Note: the PDK is modified. The flow below ran on ASAP7 with modified .lib files, in which the cells' delays, pin capacitances and power were randomly rescaled. The results are therefore not those of the original ASAP7. The other PDK files (.lef, .gds, wire RC) are unchanged.

## config.mk

```make
export PLATFORM = asap7
export DESIGN_NAME = stream_demux
export DESIGN_NICKNAME = d
export VERILOG_FILES = /design/src/rtl/stream_pkg.sv /design/src/rtl/stream_demux.sv
export SDC_FILE = /design/constraint.sdc
export NUM_CORES = 1
export LEC_CHECK = 0
export ABC_AREA = 1
export BUFFER_PORTS_ARGS = -buffer_cell BUFx2_ASAP7_75t_R
export CORE_ASPECT_RATIO = 1.2
export CORE_UTILIZATION = 40
export CORNER = TC
export CTS_CLUSTER_DIAMETER = 25
export DETAILED_ROUTE_END_ITERATION = 10
export PLACE_DENSITY = 0.73
export SKIP_CTS_REPAIR_TIMING = 1
export SYNTH_ARGS = -nofsm -noshare
export SYNTH_HDL_FRONTEND = slang
export SYNTH_SLANG_ARGS = --single-unit
export TC_NLDM_LIB_FILES = /design/modified/asap7sc7p5t_AO_RVT_TT_nldm_211120.lib /design/modified/asap7sc7p5t_INVBUF_RVT_TT_nldm_220122.lib /design/modified/asap7sc7p5t_OA_RVT_TT_nldm_211120.lib /design/modified/asap7sc7p5t_SIMPLE_RVT_TT_nldm_211120.lib /design/modified/asap7sc7p5t_SEQ_RVT_TT_nldm_220123.lib
```

## constraint.sdc

```tcl
# times in ps, capacitances in fF
create_clock -name clk -period 430 [get_ports clk]
set_input_delay 64.5 -clock clk [delete_from_list [all_inputs] [get_ports clk]]
set_output_delay 64.5 -clock clk [all_outputs]
set_load 0.5 [all_outputs]
```

## src/rtl/stream_pkg.sv

```systemverilog
// ---------------------------------------------------------------------------
// stream_pkg
//   Shared definitions for the valid/ready stream blocks.
//   - Default parameter values for the stream demultiplexer.
//   - hold_state_t: occupancy of a single-entry output stage.
//   - sat_inc(): saturating increment for counters up to 32 bits wide.
// ---------------------------------------------------------------------------
package stream_pkg;

    localparam int DATA_SIZE_DEF   = 4;
    localparam int SELECT_SIZE_DEF = 2;
    localparam int NUM_PORTS_DEF   = 4;
    localparam int ERR_SIZE_DEF    = 8;

    typedef enum logic {
        EMPTY = 1'b0,
        FULL  = 1'b1
    } hold_state_t;

    // Returns count + 1, clamped at the all-ones value of a counter that is
    // 'width' bits wide. Callers zero-extend their counter to 32 bits and
    // take back the low 'width' bits.
    function automatic logic [31:0] sat_inc(input logic [31:0] count,
                                            input int unsigned width);
        logic [31:0] max_val;
        max_val = (width >= 32) ? '1 : ((32'd1 << width) - 32'd1);
        return (count >= max_val) ? max_val : count + 32'd1;
    endfunction

endpackage

```

## src/rtl/stream_demux.sv

```systemverilog
// ---------------------------------------------------------------------------
// stream_demux
//   Registered 1-to-N valid/ready stream demultiplexer. Each input beat
//   carries its destination in in_port; the beat is captured in a single
//   entry output stage and presented on that port only. A beat that names a
//   port that does not exist is consumed, discarded and counted.
//
// Ports
//   clk        in   rising-edge clock
//   rst_n      in   asynchronous active-low reset
//   in_valid   in   input beat valid
//   in_ready   out  demux can accept a beat this cycle
//   in_data    in   input beat payload       [DATA_SIZE]
//   in_port    in   destination port         [SELECT_SIZE]
//   out_valid  out  per-port valid, one-hot or zero  [NUM_PORTS]
//   out_ready  in   per-port consumer ready         [NUM_PORTS]
//   out_data   out  per-port payload, all carry the held beat
//   err_count  out  saturating count of beats dropped for a bad port
//
// in_ready depends combinationally on out_ready of the held port so that a
// full stage can drain and refill on the same edge (one beat per clock).
// ---------------------------------------------------------------------------
module stream_demux
    import stream_pkg::*;
#(
    parameter int DATA_SIZE   = DATA_SIZE_DEF,
    parameter int SELECT_SIZE = SELECT_SIZE_DEF,
    parameter int NUM_PORTS   = NUM_PORTS_DEF,
    parameter int ERR_SIZE    = ERR_SIZE_DEF
) (
    input  logic                   clk,
    input  logic                   rst_n,
    input  logic                   in_valid,
    output logic                   in_ready,
    input  logic [DATA_SIZE-1:0]   in_data,
    input  logic [SELECT_SIZE-1:0] in_port,
    output logic [NUM_PORTS-1:0]   out_valid,
    input  logic [NUM_PORTS-1:0]   out_ready,
    output logic [DATA_SIZE-1:0]   out_data [NUM_PORTS-1:0],
    output logic [ERR_SIZE-1:0]    err_count
);

    // Elaboration-time parameter sanity.
    if (NUM_PORTS < 1 || NUM_PORTS > (2 ** SELECT_SIZE)) begin : g_bad_ports
        $error("stream_demux: NUM_PORTS must be in 1..2**SELECT_SIZE");
    end
    if (ERR_SIZE < 1 || ERR_SIZE > 32) begin : g_bad_err
        $error("stream_demux: ERR_SIZE must be in 1..32");
    end

    localparam logic [SELECT_SIZE:0] NUM_PORTS_W = (SELECT_SIZE + 1)'(NUM_PORTS);

    hold_state_t            state_q;
    logic [SELECT_SIZE-1:0] held_port_q;
    logic [DATA_SIZE-1:0]   held_data_q;
    logic [ERR_SIZE-1:0]    err_q;
    logic [ERR_SIZE-1:0]    err_d;

    logic        held_valid;
    logic        sel_ready;
    logic        drain;
    logic        port_ok;
    logic        acc;
    logic        acc_valid;
    logic        acc_bad;
    logic [31:0] err_inc_w;

    assign held_valid = (state_q == FULL);

    // Ready of the port currently holding the beat; other ports' ready is
    // deliberately ignored.
    // NOTE: every always_comb output gets a default first so that no path
    // leaves it unassigned and infers a latch.
    always_comb begin
        sel_ready = 1'b0;
        for (int i = 0; i < NUM_PORTS; i++) begin
            if (held_port_q == SELECT_SIZE'(i)) begin
                sel_ready = out_ready[i];
            end
        end
    end

    assign drain     = held_valid & sel_ready;
    assign in_ready  = ~held_valid | drain;
    assign port_ok   = ({1'b0, in_port} < NUM_PORTS_W);
    assign acc       = in_valid & in_ready;
    assign acc_valid = acc & port_ok;
    assign acc_bad   = acc & ~port_ok;

    assign err_inc_w = sat_inc(32'(err_q), ERR_SIZE);
    assign err_d     = acc_bad ? err_inc_w[ERR_SIZE-1:0] : err_q;

    if (ERR_SIZE < 32) begin : g_sat_sink
        // Upper bits of the shared 32-bit helper result are always zero here.
        logic [31-ERR_SIZE:0] sat_unused_w;
        assign sat_unused_w = err_inc_w[31:ERR_SIZE];
    end

    // Output stage. A bad-port beat never loads the held registers, so a
    // drain on the same edge simply empties the stage.
    // NOTE: sequential state uses non-blocking assignments so every register
    // samples the pre-edge values of the others.
    always_ff @(posedge clk or negedge rst_n) begin
        if (!rst_n) begin
            state_q     <= EMPTY;
            held_port_q <= '0;
            held_data_q <= '0;
            err_q       <= '0;
        end else begin
            err_q <= err_d;
            case (state_q)
                EMPTY: begin
                    if (acc_valid) begin
                        state_q     <= FULL;
                        held_port_q <= in_port;
                        held_data_q <= in_data;
                    end
                end
                FULL: begin
                    if (acc_valid) begin
                        // acc_valid implies drain here: back-to-back refill.
                        held_port_q <= in_port;
                        held_data_q <= in_data;
                    end else if (drain) begin
                        state_q <= EMPTY;
                    end
                end
                default: state_q <= EMPTY;
            endcase
        end
    end

    always_comb begin
        for (int i = 0; i < NUM_PORTS; i++) begin
            out_valid[i] = held_valid & (held_port_q == SELECT_SIZE'(i));
            out_data[i]  = held_data_q;
        end
    end

    assign err_count = err_q;

endmodule

```

## asap7_excerpts/config.mk

```make
# Excerpt of asap7/config.mk
# The design's config.mk overrides what is set with ?=.
export DONT_USE_CELLS          = *x1p*_ASAP7* *xp*_ASAP7*
export DONT_USE_CELLS          += SDF* ICG*
export MIN_ROUTING_LAYER       ?= M2
export MIN_CLK_ROUTING_LAYER   ?= M4
export MAX_ROUTING_LAYER       ?= M7
```

## asap7_excerpts/tech.lef

```lef
# Excerpt of asap7/lef/asap7_tech_1x_201209.lef
LAYER M1
  TYPE ROUTING ;
  DIRECTION VERTICAL ;
  PITCH 0.036 ;
  WIDTH 0.018 ;
END M1
LAYER M2
  TYPE ROUTING ;
  DIRECTION HORIZONTAL ;
  WIDTH 0.018 ;
  PITCH 0.045 0.036 ;
END M2
LAYER M3
  TYPE ROUTING ;
  DIRECTION VERTICAL ;
  PITCH 0.036 ;
  WIDTH 0.018 ;
END M3
LAYER M4
  TYPE ROUTING ;
  DIRECTION HORIZONTAL ;
  PITCH 0.048 ;
  WIDTH 0.024 ;
END M4
LAYER M5
  TYPE ROUTING ;
  DIRECTION VERTICAL ;
  PITCH 0.048 ;
  WIDTH 0.024 ;
END M5
LAYER M6
  TYPE ROUTING ;
  DIRECTION HORIZONTAL ;
  PITCH 0.064 ;
  WIDTH 0.032 ;
END M6
LAYER M7
  TYPE ROUTING ;
  DIRECTION VERTICAL ;
  PITCH 0.064 ;
  WIDTH 0.032 ;
  TYPE ROUTING ;
  DIRECTION VERTICAL ;
END M7
# Excerpt of asap7/lef/asap7sc7p5t_28_R_1x_220121a.lef
SITE asap7sc7p5t
  CLASS CORE ;
  SIZE 0.054 BY 0.270 ;
END asap7sc7p5t
```

## asap7_excerpts/setRC.tcl

```tcl
# Excerpt of asap7/setRC.tcl
# kohm/um and fF/um, for estimates until the routed wires are extracted.
set_layer_rc -layer M2 -resistance 4.62311E-02 -capacitance 1.84542E-01
set_layer_rc -layer M3 -resistance 3.63251E-02 -capacitance 1.53955E-01
set_layer_rc -layer M4 -resistance 2.03083E-02 -capacitance 1.89434E-01
set_layer_rc -layer M5 -resistance 1.93005E-02 -capacitance 1.71593E-01
set_layer_rc -layer M6 -resistance 1.18619E-02 -capacitance 1.76146E-01
set_layer_rc -layer M7 -resistance 1.25311E-02 -capacitance 1.47030E-01
set_wire_rc -signal -resistance 3.23151E-02 -capacitance 1.73323E-01
set_wire_rc -clock -resistance 5.13971E-02 -capacitance 1.44549E-01
```

## asap7_excerpts/modified/cells.lib

```liberty
/* modified .lib: these are not the original PDK's values */
/* Excerpt of the modified library that the flow read. Cells: for some kinds of gate, the type with
   the most instances after synthesis (run 1). It also covers part of the worst setup path after
   layout (run 1). Some of that path's arcs have their delay table, with only the index points near
   the path's slews and loads. Where several tables fit an arc's edges, the slowest sets its delay;
   tables that set no delay on this path are left out. The other tables are samples, cut to their
   first index points. All files have the units and conditions of the first. Everything else is left
   out. */
/* /design/modified/asap7sc7p5t_AO_RVT_TT_nldm_211120.lib (modified) */
library (asap7sc7p5t_AO_RVT_TT_nldm_211120) {
  delay_model : table_lookup;
  capacitive_load_unit (1,ff);
  leakage_power_unit : "1pW";
  time_unit : "1ps";
  voltage_unit : "1V";
  nom_voltage : 0.7;
  lu_table_template (delay_template_7x7_x1) {
    variable_1 : input_net_transition;
    variable_2 : total_output_net_capacitance;
  }
  cell (AOI21x1_ASAP7_75t_R) {
    area : 0.11664;
    leakage_power () {
      value : 130.768;
    }
    pin (Y) {
      direction : output;
      function : "(!A1 * !B) + (!A2 * !B)";
      max_capacitance : 23.04;
      timing () {
        related_pin : "B";
        timing_sense : negative_unate;
        timing_type : combinational;
        when : "(A1 * !A2)";
        cell_rise (delay_template_7x7_x1) {
          index_1 ("10, 20");
          index_2 ("5.76, 11.52");
          values ( \
            "37.6355, 64.2111", \
            "41.4366, 68.0825" \
          );
        }
      }
    }
    pin (A1) {
      direction : input;
      capacitance : 0.878891;
    }
    pin (A2) {
      direction : input;
      capacitance : 0.760998;
    }
    pin (B) {
      direction : input;
      capacitance : 0.896152;
    }
  }
}
/* /design/modified/asap7sc7p5t_INVBUF_RVT_TT_nldm_220122.lib (modified) */
library (asap7sc7p5t_INVBUF_RVT_TT_nldm_211120) {
  lu_table_template (delay_template_7x7_x1) {
    variable_1 : input_net_transition;
    variable_2 : total_output_net_capacitance;
  }
  power_lut_template (power_template_7x7_x1) {
    variable_1 : input_transition_time;
    variable_2 : total_output_net_capacitance;
  }
  cell (BUFx2_ASAP7_75t_R) {
    area : 0.0729;
    leakage_power () {
      value : 96.8625;
    }
    pin (Y) {
      direction : output;
      function : "A";
      max_capacitance : 92.16;
      timing () {
        related_pin : "A";
        timing_sense : positive_unate;
        timing_type : combinational;
        cell_rise (delay_template_7x7_x1) {
          index_1 ("40, 80, 160");
          index_2 ("1.44, 2.88, 5.76");
          values ( \
            "35.9178, 40.352, 48.2598", \
            "45.4681, 50.0344, 57.9995", \
            "58.045, 63.0107, 71.1062" \
          );
        }
      }
      internal_power () {
        related_pin : "A";
        rise_power (power_template_7x7_x1) {
          index_1 ("5, 10, 20");
          index_2 ("1.44, 2.88, 5.76");
          values ( \
            "0.198124, 0.207599, 0.216154", \
            "0.193969, 0.202657, 0.212346", \
            "0.18532, 0.190866, 0.197087" \
          );
        }
      }
    }
    pin (A) {
      direction : input;
      capacitance : 0.432766;
    }
  }
  cell (INVx1_ASAP7_75t_R) {
    area : 0.04374;
    leakage_power () {
      value : 34.2764;
    }
    pin (Y) {
      direction : output;
      function : "!A";
      max_capacitance : 46.08;
    }
    pin (A) {
      direction : input;
      capacitance : 0.539337;
    }
  }
  cell (INVx2_ASAP7_75t_R) {
    area : 0.05832;
    pin (Y) {
      direction : output;
      function : "!A";
      max_capacitance : 92.16;
      timing () {
        related_pin : "A";
        timing_sense : negative_unate;
        timing_type : combinational;
        cell_fall (delay_template_7x7_x1) {
          index_1 ("20, 40");
          index_2 ("1.44, 2.88");
          values ( \
            "10.9384, 14.7942", \
            "14.3638, 19.6932" \
          );
        }
      }
    }
    pin (A) {
      direction : input;
      capacitance : 1.03774;
    }
  }
}
/* /design/modified/asap7sc7p5t_OA_RVT_TT_nldm_211120.lib (modified) */
library (asap7sc7p5t_OA_RVT_TT_nldm_211120) {
  lu_table_template (delay_template_7x7_x1) {
    variable_1 : input_net_transition;
    variable_2 : total_output_net_capacitance;
  }
  cell (OAI21x1_ASAP7_75t_R) {
    area : 0.11664;
    leakage_power () {
      value : 102.262;
    }
    pin (Y) {
      direction : output;
      function : "(!A1 * !A2) + (!B)";
      max_capacitance : 46.08;
      timing () {
        related_pin : "A1";
        timing_sense : negative_unate;
        timing_type : combinational;
        cell_rise (delay_template_7x7_x1) {
          index_1 ("5, 10, 20");
          index_2 ("0.72, 1.44, 2.88");
          values ( \
            "11.6747, 14.895, 21.286", \
            "13.3889, 16.6415, 23.0729", \
            "16.9446, 20.366, 26.8198" \
          );
        }
      }
    }
    pin (A1) {
      direction : input;
      capacitance : 0.967788;
    }
    pin (A2) {
      direction : input;
      capacitance : 0.828672;
    }
    pin (B) {
      direction : input;
      capacitance : 1.0881;
    }
  }
}
/* /design/modified/asap7sc7p5t_SIMPLE_RVT_TT_nldm_211120.lib (modified) */
library (asap7sc7p5t_SIMPLE_RVT_TT_nldm_211120) {
  lu_table_template (delay_template_7x7_x1) {
    variable_1 : input_net_transition;
    variable_2 : total_output_net_capacitance;
  }
  power_lut_template (power_template_7x7_x1) {
    variable_1 : input_transition_time;
    variable_2 : total_output_net_capacitance;
  }
  cell (AND2x2_ASAP7_75t_R) {
    area : 0.08748;
    leakage_power () {
      value : 155.777;
    }
    pin (Y) {
      direction : output;
      function : "(A * B)";
      max_capacitance : 92.16;
      timing () {
        related_pin : "A";
        timing_sense : positive_unate;
        timing_type : combinational;
        cell_rise (delay_template_7x7_x1) {
          index_1 ("5, 10, 20");
          index_2 ("1.44, 2.88, 5.76");
          values ( \
            "24.9194, 29.5145, 37.4981", \
            "26.4728, 31.054, 39.0684", \
            "29.4333, 34.0067, 42.0006" \
          );
        }
      }
    }
    pin (A) {
      direction : input;
      capacitance : 0.372161;
    }
    pin (B) {
      direction : input;
      capacitance : 0.405268;
    }
  }
  cell (NAND3x1_ASAP7_75t_R) {
    area : 0.16038;
    leakage_power () {
      value : 97.0984;
    }
    pin (Y) {
      direction : output;
      function : "(!A) + (!B) + (!C)";
      max_capacitance : 46.08;
      internal_power () {
        related_pin : "C";
        rise_power (power_template_7x7_x1) {
          index_1 ("5, 10");
          index_2 ("0.72, 1.44, 2.88");
          values ( \
            "0.482613, 0.482565, 0.48212", \
            "0.473484, 0.475761, 0.47668" \
          );
        }
      }
    }
    pin (A) {
      direction : input;
      capacitance : 1.0478;
    }
    pin (B) {
      direction : input;
      capacitance : 1.02087;
    }
    pin (C) {
      direction : input;
      capacitance : 0.97848;
    }
  }
  cell (NAND3x2_ASAP7_75t_R) {
    area : 0.2916;
    pin (Y) {
      direction : output;
      function : "(!A) + (!B) + (!C)";
      max_capacitance : 92.16;
      timing () {
        related_pin : "A";
        timing_sense : negative_unate;
        timing_type : combinational;
        cell_rise (delay_template_7x7_x1) {
          index_1 ("20, 40");
          index_2 ("1.44, 2.88");
          values ( \
            "14.9156, 18.2105", \
            "19.7794, 24.1399" \
          );
        }
      }
    }
    pin (A) {
      direction : input;
      capacitance : 2.14151;
    }
    pin (B) {
      direction : input;
      capacitance : 2.09334;
    }
    pin (C) {
      direction : input;
      capacitance : 1.93158;
    }
  }
  cell (NOR2x2_ASAP7_75t_R) {
    area : 0.1458;
    leakage_power () {
      value : 180.539;
    }
    pin (Y) {
      direction : output;
      function : "(!A * !B)";
      max_capacitance : 92.16;
      timing () {
        related_pin : "B";
        timing_sense : negative_unate;
        timing_type : combinational;
        cell_fall (delay_template_7x7_x1) {
          index_1 ("40, 80, 160");
          index_2 ("2.88, 5.76");
          values ( \
            "25.0717, 33.4554", \
            "33.2033, 44.8104", \
            "44.5158, 60.3173" \
          );
        }
      }
    }
    pin (A) {
      direction : input;
      capacitance : 1.42878;
    }
    pin (B) {
      direction : input;
      capacitance : 1.51761;
    }
  }
  cell (TIEHIx1_ASAP7_75t_R) {
    area : 0.04374;
    leakage_power () {
      value : 0.561173;
    }
    pin (H) {
      direction : output;
      function : "1";
    }
  }
}
/* /design/modified/asap7sc7p5t_SEQ_RVT_TT_nldm_220123.lib (modified) */
library (asap7sc7p5t_SEQ_RVT_TT_nldm_220123) {
  lu_table_template (delay_template_7x7) {
    variable_1 : input_net_transition;
    variable_2 : total_output_net_capacitance;
  }
  power_lut_template (passive_power_template_7x1) {
    variable_1 : input_transition_time;
  }
  cell (DFFASRHQNx1_ASAP7_75t_R) {
    area : 0.37908;
    leakage_power () {
      value : 375.122;
    }
    pin (QN) {
      direction : output;
      function : "IQN";
      max_capacitance : 46.08;
      timing () {
        related_pin : "CLK";
        timing_sense : non_unate;
        timing_type : rising_edge;
        cell_rise (delay_template_7x7) {
          index_1 ("20, 40");
          index_2 ("2.88, 5.76, 11.52, 23.04");
          values ( \
            "77.1033, 92.6167, 119.346, 169.777", \
            "83.2348, 98.7526, 125.455, 176.059" \
          );
        }
      }
    }
    pin (CLK) {
      direction : input;
      capacitance : 0.439754;
      internal_power () {
        when : "(!D * !RESETN * !SETN * !QN)";
        rise_power (passive_power_template_7x1) {
          index_1 ("5, 10, 20");
          values ( \
            "0.38984, 0.385598, 0.378473" \
          );
        }
      }
    }
    pin (D) {
      direction : input;
      capacitance : 0.533595;
    }
    pin (RESETN) {
      direction : input;
      capacitance : 0.7028;
    }
    pin (SETN) {
      direction : input;
      capacitance : 1.02548;
    }
    ff (IQN,IQNN) {
      clear : "!SETN";
      clocked_on : "CLK";
      next_state : "!D";
      preset : "!RESETN";
    }
  }
}
```

# results with the modified .lib
# The excerpt's cells in the synthesized netlist (run 1)
# synth_cell_usage
cell_type,n,area_um2
BUFx2,21,1.531
INVx1,10,0.437
NAND3x1,9,1.443
DFFASRHQNx1,7,2.654
AOI21x1,3,0.350
OAI21x1,2,0.233
AND2x2,2,0.175
INVx2,2,0.117
NAND3x2,1,0.292
NOR2x2,1,0.146
TIEHIx1,1,0.044
types not in the excerpt (6),19,2.085
all cells,78,9.506

# Worst setup path after layout (run 1), arc by arc
# Loads are pin plus wire capacitance. Wire resistance can move a delay away from a plain table lookup.
# layout_path_start
path_type,register to output
launch_clk_at_ps,48.9
# layout_arcs
cell_type,arc,edges,wire_delay_in_ps,input_transition_ps,output_load_fF,cell_delay_ps
DFFASRHQNx1,CLK to QN,rise to rise,0.0,20.1,6.23,94.5
NOR2x2,B to Y,rise to fall,0.8,75.9,3.13,33.3
NAND3x2,A to Y,fall to rise,0.2,35.7,2.23,20.9
INVx2,A to Y,rise to fall,0.2,27.4,0.94,10.7
AOI21x1,B to Y,fall to rise,0.1,10.8,8.16,48.6
BUFx2,A to Y,rise to rise,0.8,94.4,0.72,45.4
# layout_capture
arrival_time_ps,304.3
required_ps,365.5
path_slack_ps,61.2

# results with the modified .lib
==> results of run 1 <==
==> state kept, by name, indices dropped and copies added, names as in the netlist <==
signal	count
held_valid	1
held_port_q	2
held_data_q	4
==> synthesized netlist by cell type, drive strengths merged <==
library cell	instances
NOR2	2
NAND3	10
INV	12
AND3	2
AOI21	3
TIELO	1
TIEHI	1
DFFASRHQN	7
NAND2	13
AND2	2
BUF	23
OAI21	2
==> metal layers <==
metal,track usage [%],vias to the layer above
M1,-,251
M2,7.041,301
M3,8.780,52
M4,2.926,32
M5,4.901,0
M6,0,0
M7,0,-
==> area by class of cell <==
class	instances	area [sq um]	share of cell area, %
Multi-Input combinational cell	34	4.389	36.31
Sequential cell	7	2.654	21.95
Timing Repair Buffer	33	2.406	19.90
Tap cell	38	1.108	9.168
Tie cell	15	0.6561	5.428
Inverter	12	0.5540	4.584
Clock buffer	4	0.3208	2.654
==> final timing paths <==
path,startpoint,endpoint,slack (ps),cells after the start
setup / recovery,held_port_q[1],in_ready,61,5
hold / removal,rst_n,held_data_q[3],10,1
setup reg to reg,held_port_q[1],held_data_q[1],164,6
hold reg to reg,held_data_q[0],held_data_q[0],85,3
max in group asynchronous,rst_n,held_valid,404,1
min in group clk,in_data[3],held_data_q[3],43,3
==> per-stage QoR <==
stage	util [%]	cell area, sq um
after floorplan	-	10.07
after global placement	52.44	11.77
after detailed placement	52.44	11.77
after CTS	53.87	12.09
after global routing	53.87	12.09
final	53.87	12.09
==> power by group through the flow <==
stage / logic, mW / clock network, mW / registers, mW
floorplan: 0.0875 / 0 / 0.0528
global placement: 0.0963 / 0 / 0.0559
detailed placement: 0.0975 / 0 / 0.0564
CTS: 0.0978 / 0.0200 / 0.0555
global route: 0.102 / 0.0210 / 0.0560
finish: 0.0961 / 0.0197 / 0.0554
==> worst register-to-register path, stage delays in order (launching register included) <==
cell	delay [ps]
DFFASRHQNx1	94
NOR2x2	34
NAND3x2	21
INVx2	11
AOI21x1	49
NAND3x1	24
NAND2x2	14
==> cell families after synthesis <==
kind of cell,count (synthesis),share of synthesized area [%]
buf+inv,35,25.00
flops,7,27.91
other cells,2,0.9202
simple gates,29,40.03
compound gates,5,6.135
==> summary.txt, run 1 <==
Outcome
  • Status: completed

CTS
  • Clock Latency Late Sink: 49 ps
  • CTS tree: built
  • Largest buffer count on any clock path: 2
  • Worst-path clk slew: 20 ps
  • Clock tree sinks: 7
  • Clock buffer count from CTS: 3
  • H-tree depth: 1
  • Root buf cell: BUFx2

Place
  • GPL Wtd Cong: 0.4685
  • Worst slack, placed: 115.5 ps
  • PortBufs: 33
  • Cell count after placement: 139
  • HPWL Detailed: 148.8 um

STA
  • Fin worst setup slack: 61.21 ps
  • Clock Skew: 2.450 ps
  • Worst slew pin tran: 94.39 ps
  • Final Hold Vio Count: 0
  • Slew Viols, Final: 0
  • Max Freq: 2712 MHz
  • Post-Route Setup TNS: 0 ps
  • Final Hold Slack: 10.36 ps
  • RSZ-0062 raised after global routing: false
  • Slew margin rel.: 70.50%
  • Finish-stage setup viols: 0
  • Final period util: 85.76%
  • Min Tclk post-route: 368.8 ps

Floorplan
  • Starting Density: 42.36%
  • Io pins: 42
  • Core Region: 22.44 sq um
  • Row cnt: 19
  • Die Area: 47.34 sq um
  • Die Ht: 7.340 um
  • Die W: 6.450 um

Power
  • P per Cell Area: 14170 mW/mm^2
  • Sw frac: 36.90%
  • Internal power: 0.1080 mW
  • Power, Total: 0.1712 mW
  • P_sw: 0.06318 mW
  • Maximum vdd drop: 0.003752 V
  • Clock share of power: 11.5%
  • Sequential power share: 32.4%
  • Comb pwr share: 56.1%
  • Leak pwr: 6.333 nW

Setup path
  • WP data required: 366 ps
  • Maximum cell stage delay along the critical path: 94 ps
  • WP buf/inv: 2
  • CP Launch Type: register
  • Critical Path, Cell by Cell: NOR2x2, NAND3x2, INVx2, AOI21x1, BUFx2
  • Crit-path leading delay family: flip-flops
  • WP data arrival: 304 ps
  • Crit path max fanout: 8
  • Crit Path Class: reg -> out
  • Crit. End Element: output port
  • Slowest CP cell: DFFASRHQNx1

Synth
  • Synthesized area per cell: 0.1219 sq um
  • Gate Count Post-Synth: 78
  • Post-Syn Area: 9.506 sq um
  • FF+latch count, synth: 7
  • Sequential area share after synthesis: 27.91%
  • Yosys top cell area share: 27.91%
  • Cell taking the most area after synthesis: DFFASRHQNx1
  • Ys Warns: 1
  • Synth cell types: 17
  • Synth top area cells: DFFASRHQNx1, BUFx2, NAND3x1, NAND2x2, NAND2x1

Detailed routing
  • Routed wire length: 168 um
  • Mean number of vias per cell: 4.448
  • DR iter-0 viols: 17
  • Vias after detailed routing: 636
  • Wire per inst: 1.175 um
  • Antenna viol nets, final: 0
  • Drt pass-1 iters: 2
  • M3 routed WL: 76 um
  • DRT M2 WL: 48 um
  • Residual DRC count: 0
  • Top layer in use: M5
  • WL M4: 20 um

Cells and area
  • # diodes: 0
  • Nets@finish: 119
  • Leading cell types in the layout, fill and taps excluded: BUFx2, INVx1, NAND3x1
  • Fillers: 137
  • Synth-to-layout area growth: 27.15%
  • Layout cell share with drive strength beyond 1: 46.67%
  • Non-Filler Instances: 143
  • Commonest non-fill, non-tap cell in the layout: BUFx2

Global route
  • Remaining Overflow, GRT: 0
  • Largest net degree at the start of global routing: 9
  • Vias in the first global route: 685
  • GR Util All Layers: 4.703%
  • First-pass GRT wire length: 268 um

Flow run
  • Max Cap Violations: 0

Min path
  • Tightest Hold Check Type: in -> async
Power figures use the tool's default switching activity.
==> run 2: changes to the inputs <==
--- a/config.mk
+++ b/config.mk
@@ -5,14 +5,12 @@
 export SDC_FILE = /design/constraint.sdc
 export NUM_CORES = 1
 export LEC_CHECK = 0
-export ABC_AREA = 1
 export BUFFER_PORTS_ARGS = -buffer_cell BUFx2_ASAP7_75t_R
-export CORE_ASPECT_RATIO = 1.2
 export CORE_UTILIZATION = 40
 export CORNER = TC
 export CTS_CLUSTER_DIAMETER = 25
 export DETAILED_ROUTE_END_ITERATION = 10
-export PLACE_DENSITY = 0.73
+export PLACE_DENSITY = 0.78
 export SKIP_CTS_REPAIR_TIMING = 1
 export SYNTH_ARGS = -nofsm -noshare
 export SYNTH_HDL_FRONTEND = slang
# results with the modified .lib
==> run 2 against run 1 <==
  * Sequential cell count unchanged
  * Largest power group unchanged
  * Sequential power increased by 1%
  * Hold slack got worse by 1.3 ps
  * Design area decreased by 19%
  * Area after synthesis decreased by 23%
  * Sequential share of layout area increased by 5.2 points
  * Non-clock buffer count unchanged
  * Core utilization increased by 3.4 points
  * Register-to-register slack got worse by 27 ps
==> summary.txt, run 2 <==
Outcome
  • Status: completed

Power
  • Leak pwr: 5.527 nW
  • Sequential power share: 36.4%
  • Power, Total: 0.1537 mW
  • Comb pwr share: 50.5%
  • Maximum vdd drop: 0.003248 V
  • Internal power: 0.1085 mW
  • Clock share of power: 13.1%
  • P_sw: 0.04513 mW
  • Sw frac: 29.37%
  • P per Cell Area: 15730 mW/mm^2

Synth
  • FF+latch count, synth: 7
  • Gate Count Post-Synth: 65
  • Yosys top cell area share: 36.47%
  • Post-synth top cells: BUFx2, INVx1, DFFASRHQNx1, NOR2x1
  • Sequential area share after synthesis: 36.47%
  • Cell taking the most area after synthesis: DFFASRHQNx1
  • Most common cell in the netlist: BUFx2
  • Synth cell types: 18
  • Synth top area cells: DFFASRHQNx1, BUFx2, NOR2x1, INVx1, AO21x2
  • FFs w/ async S/R, synth: 100.0%
  • Most used DFF post-synth: DFFASRHQNx1
  • Ys Warns: 1
  • Post-Syn Area: 7.275 sq um
  • Synthesized area per cell: 0.1119 sq um

Cells and area
  • Commonest non-fill, non-tap cell in the layout: BUFx2
  • Max reg flops: 4
  • Layout cell share with drive strength beyond 1: 51.61%
  • Util after Layout: 57.27%
  • Leading cell types in the layout, fill and taps excluded: BUFx2, INVx1, TIELOx1
  • # diodes: 0
  • Reg with most FFs: held_data_q
  • Nets@finish: 107
  • Synth-to-layout area growth: 34.28%

Detailed routing
  • Antenna viol nets, final: 0
  • DR iter-0 viols: 0
  • Vias after detailed routing: 595
  • Wire per inst: 1.252 um
  • Routed wire length: 154 um
  • Mean number of vias per cell: 4.837
  • Residual DRC count: 0
  • Drt pass-1 iters: 1

CTS
  • Largest buffer count on any clock path: 2
  • Clock Latency Late Sink: 49 ps
  • Clock buffer count from CTS: 3
  • Worst-path clk slew: 21 ps
  • H-tree depth: 1
  • Clock tree sinks: 7
  • CTS tree: built
  • Root buf cell: BUFx2

Place
  • GPL Wtd Cong: 0.4701
  • HPWL Detailed: 129.2 um
  • PortBufs: 33

Setup path
  • Crit Path Class: reg -> out
  • RR Endpoint: held_data_q[3]
  • R2r worst-path depth: 5
  • Crit path max fanout: 7
  • Crit. End Element: output port
  • CP Launch Type: register
  • WP data required: 366 ps
  • Setup slack, reg-to-reg: 136 ps
  • Critical Path End: in_ready
  • WP data arrival: 269 ps
  • Critical Path Start: held_port_q[1]
  • Crit Reg-Reg Startpoint: held_port_q[1]

Floorplan
  • Die Area: 39.24 sq um
  • Io pins: 42
  • Core Region: 17.06 sq um
  • Row cnt: 15
  • Starting Density: 42.65%
  • Die Ht: 6.264 um
  • Die W: 6.264 um

STA
  • Post-Route Setup TNS: 0 ps
  • Clock Skew: 2.449 ps
  • Final Hold Vio Count: 0
  • Final period util: 77.57%
  • RSZ-0062 raised after global routing: false
  • Max Freq: 2998 MHz
  • Slew margin rel.: 81.11%
  • Min Tclk post-route: 333.5 ps
  • Worst slew pin tran: 60.44 ps
  • Slew Viols, Final: 0
  • Finish-stage setup viols: 0

Global route
  • Remaining Overflow, GRT: 0
  • Vias in the first global route: 560
  • M4 usage: 4.472%
  • GR Util All Layers: 5.146%
  • M2 usage: 8.168%
  • Routing usage on M3: 7.989%
  • Largest net degree at the start of global routing: 13
  • Top Usage Layer GRT: M2
  • First-pass GRT wire length: 224 um

Min path
  • Tightest Hold Check Type: in -> async

Flow run
  • Max Cap Violations: 0
run 2: cell types whose count changed after synthesis, moves of 3 or more:
cell | previous run | this run
NAND3x1 | 9 | 0
AO21x2 | 0 | 3
AOI21x1 | 3 | 0
NAND2x1 | 7 | 3
NOR2x1 | 1 | 6
AO21x1 | 0 | 3
NAND2x2 | 6 | 0
run 2: area by class of cell:
class | instances | area, sq um
Fill cell | 110 | 7.290
Sequential cell | 7 | 2.654
Multi-Input combinational cell | 25 | 2.464
Timing Repair Buffer | 33 | 2.406
Tap cell | 30 | 0.8748
Tie cell | 15 | 0.6561
Inverter | 9 | 0.3937
Clock buffer | 4 | 0.3208
run 2: cells by family after synthesis:
family,after synthesis,synth area share [%]
AND/OR/NAND/NOR,15,18.64
flip-flops,7,36.47
other,2,1.202
buffers and inverters,31,28.46
AO/OA/AOI/OAI,10,15.23
run 2: worst min-delay path by stage:
stage | depth (start not counted) | slack (ps) | to | from
floorplan | 0 | 41 | held_data_q[0] | rst_n
CTS | 1 | 9 | held_valid | rst_n
finish | 1 | 9 | held_valid | rst_n
detailed placement | 1 | 67 | held_valid | rst_n
global route | 1 | 6 | held_valid | rst_n
global placement | 1 | 66 | held_valid | rst_n
run 2: layer usage:
layer / part of all wire, % / vias up / routed length [um]
M4: 16 / 32 / 24
M5: 16 / 2 / 25
M2: 27 / 285 / 41
M7: 0 / - / 0
M3: 40 / 57 / 62
M6: 0 / 0 / 0
M1: - / 219 / -
run 2: critical path, cell delays in order (launching register included):
cell,delay (ps)
DFFASRHQNx1,88
OR4x1,51
OA31x2,33
OA21x2,22
BUFx2,25
run 2: power by group through the flow:
| stage | Clock [mW] | Combinational, mW | Sequential, mW |
|---|---|---|---|
| 2_1_floorplan | 0 | 0.0635 | 0.0550 |
| 3_3_place_gp | 0 | 0.0770 | 0.0564 |
| 3_5_place_dp | 0 | 0.0782 | 0.0566 |
| 4_1_cts | 0.0199 | 0.0783 | 0.0558 |
| 5_1_grt | 0.0214 | 0.0814 | 0.0566 |
| 6_report | 0.0201 | 0.0776 | 0.0560 |
run 2: per-stage QoR:
step           area (sq um)  worst slack [ps]  hold WS [ps]  instances
2_1_floorplan         7.844             140.8         41.22         78
3_3_place_gp          9.448             144.2         66.49        119
3_5_place_dp          9.448             140.9         67.43        119
4_1_cts               9.769             97.13         9.380        123
5_1_grt               9.769             87.89         6.102        123
6_report              9.769             96.45         9.087        123
==> run 3: changes to the inputs <==
--- a/config.mk
+++ b/config.mk
@@ -5,12 +5,14 @@
 export SDC_FILE = /design/constraint.sdc
 export NUM_CORES = 1
 export LEC_CHECK = 0
+export ABC_AREA = 1
 export BUFFER_PORTS_ARGS = -buffer_cell BUFx2_ASAP7_75t_R
+export CORE_ASPECT_RATIO = 1.2
 export CORE_UTILIZATION = 40
 export CORNER = TC
 export CTS_CLUSTER_DIAMETER = 25
 export DETAILED_ROUTE_END_ITERATION = 10
-export PLACE_DENSITY = 0.78
+export PLACE_DENSITY = 0.76
 export SKIP_CTS_REPAIR_TIMING = 1
 export SYNTH_ARGS = -nofsm -noshare
 export SYNTH_HDL_FRONTEND = slang
==> constraint.sdc (replaced) <==
# times in ps, capacitances in fF
create_clock -name clk -period 300 [get_ports clk]
set_input_delay 45 -clock clk [delete_from_list [all_inputs] [get_ports clk]]
set_output_delay 45 -clock clk [all_outputs]
set_load 0.5 [all_outputs]
# results with the modified .lib
==> run 3 against run 2 <==
  * Sequential power rose by 40%
  * First-iteration DRC count rose by 6
  * Die area rose by 21%
  * Sequential cell count did not move
  * Sequential share of layout area fell by 6.0 points
  * Register-to-register slack got worse by 120 ps
  * Clock power rose by 35%
  * Clock skew fell by 0.85 ps
  * Count of clock-buffer cells in the layout did not move
  * Critical endpoint is now out_valid[2]
  * Critical path type unchanged
  * Final cell count rose by 20%
==> summary.txt, run 3 (synthesis gave the netlist of run 1 again) <==
Power
  • Maximum vdd drop: 0.005614 V
  • Sw frac: 35.15%
  • Power, Total: 0.2623 mW
  • Sequential power share: 29.9%
  • P per Cell Area: 20900 mW/mm^2
  • Clock share of power: 10.4%
  • Internal power: 0.1701 mW
  • Comb pwr share: 59.8%
  • P_sw: 0.09222 mW
  • Leak pwr: 6.803 nW

Floorplan
  • Die W: 6.450 um
  • Core Region: 22.44 sq um
  • Die Ht: 7.340 um
  • Starting Density: 42.36%
  • Row cnt: 19
  • Io pins: 42
  • Die Area: 47.34 sq um

STA
  • Final Hold Slack: 12.90 ps
  • Slew Viols, Final: 0
  • Slew margin rel.: 79.47%
  • Max Freq: 3402 MHz
  • Final period util: 97.99%
  • Fin worst setup slack: 6.032 ps
  • Worst slew pin tran: 65.69 ps
  • Finish-stage setup viols: 0
  • Clock Skew: 1.596 ps
  • Final Hold Vio Count: 0
  • Min Tclk post-route: 294.0 ps
  • RSZ-0062 raised after global routing: true

CTS
  • Worst-path clk slew: 19 ps
  • Root buf cell: BUFx2
  • Clock tree sinks: 7
  • Largest buffer count on any clock path: 2
  • Clock buffer count from CTS: 3
  • Clock Latency Late Sink: 47 ps
  • CTS tree: built
  • H-tree depth: 1

Global route
  • GR Util All Layers: 4.560%
  • First-pass GRT wire length: 277 um
  • Vias in the first global route: 680
  • Remaining Overflow, GRT: 0
  • Largest net degree at the start of global routing: 9

Cells and area
  • Util after Layout: 55.95%
  • Layout cell share with drive strength beyond 1: 49.09%
  • # diodes: 0
  • Max reg flops: 4
  • Commonest non-fill, non-tap cell in the layout: BUFx2
  • Nets@finish: 124
  • Multi-input gate area in the final layout: 4.389 sq um
  • Leading cell types in the layout, fill and taps excluded: BUFx2, INVx1, NAND3x1
  • Fillers: 138
  • Final Cell Area: 12.55 sq um
  • Reg with most FFs: held_data_q
  • Sequential cell area: 2.654 sq um
  • Synth-to-layout area growth: 32.06%

Setup path
  • WP data required: 255 ps
  • CP Launch Type: register
  • Crit Path Class: reg -> out
  • Crit Reg-Reg Startpoint: held_port_q[1]
  • Setup slack, reg-to-reg: 18 ps
  • RR Endpoint: held_data_q[2]
  • WP data arrival: 249 ps
  • Crit path max fanout: 6
  • Critical Path Start: held_port_q[1]
  • Critical Path End: out_valid[2]
  • Crit. End Element: output port
  • R2r worst-path depth: 8

Detailed routing
  • Drt pass-1 iters: 2
  • Routed wire length: 165 um
  • Residual DRC count: 0
  • Wire per inst: 1.115 um
  • Antenna viol nets, final: 0
  • Mean number of vias per cell: 4.405
  • Vias after detailed routing: 652
  • DR iter-0 viols: 6

Flow run
  • Max Cap Violations: 0

Place
  • Cell Area, Placed: 11.85 sq um
  • Worst slack, placed: 28.77 ps
  • GPL Wtd Cong: 0.4600
  • HPWL Detailed: 150.4 um
  • PortBufs: 33

Min path
  • Tightest Hold Check Type: in -> async

Outcome
  • Status: completed
==> run 3: cell count changes in the layout (fill, tap and decap cells not counted), sizes merged, moves of 4 or more <==
cell	change
NAND2	+10
NAND3	+10
AO21	-6
BUF	+5
NOR2	-4
==> run 3: metrics by stage <==
stage	setup TNS, ps	instances
finish	0	148
global route	-10.93	148
CTS	-8.377	144
detailed placement	0	140
global placement	0	140
floorplan	0	91
==> run 3: power groups by stage <==
| stage | Combinational (mW) | Clock [mW] | Sequential (mW) |
|---|---|---|---|
| floorplan | 0.125 | 0 | 0.0757 |
| global placement | 0.142 | 0 | 0.0804 |
| detailed placement | 0.145 | 0 | 0.0805 |
| CTS | 0.145 | 0.0274 | 0.0793 |
| global route | 0.166 | 0.0284 | 0.0795 |
| finish | 0.157 | 0.0272 | 0.0784 |
==> run 3: layout make-up <==
cell class | instances | share of cell area (%)
clock buffers | 4 | 2.555
multi-input cells | 34 | 34.96
repair buffers | 38 | 22.88
inverters | 12 | 4.413
tie cells | 15 | 5.226
well taps | 38 | 8.827
flip-flops and latches | 7 | 21.14
==> run 3: per-layer routing <==
| layer | vias to the layer above | global-route usage (%) | wire, um |
|---|---|---|---|
| M3 | 49 | 8.641 | 77 |
| M2 | 313 | 7.899 | 48 |
| M4 | 29 | 2.926 | 18 |
| M7 | - | 0 | 0 |
| M5 | 0 | 3.205 | 20 |
| M6 | 0 | 0 | 0 |
| M1 | 261 | - | - |
==> run 3: critical path, cell delays in order (launching register included) <==
cell         delay (ps)
DFFASRHQNx1          88
NOR2x2               34
BUFx3                33
AND2x2               24
BUFx3                23
==> run 3: worst min-delay path by stage <==
stage | start | to | slack, ps | depth (start not counted)
2_1_floorplan | rst_n | held_data_q[0] | 22 | 0
4_1_cts | rst_n | held_data_q[2] | -8 | 1
3_3_place_gp | rst_n | held_data_q[2] | 48 | 1
3_5_place_dp | rst_n | held_data_q[2] | 48 | 1
5_1_grt | rst_n | held_data_q[2] | 12 | 2
6_report | rst_n | held_data_q[2] | 13 | 2
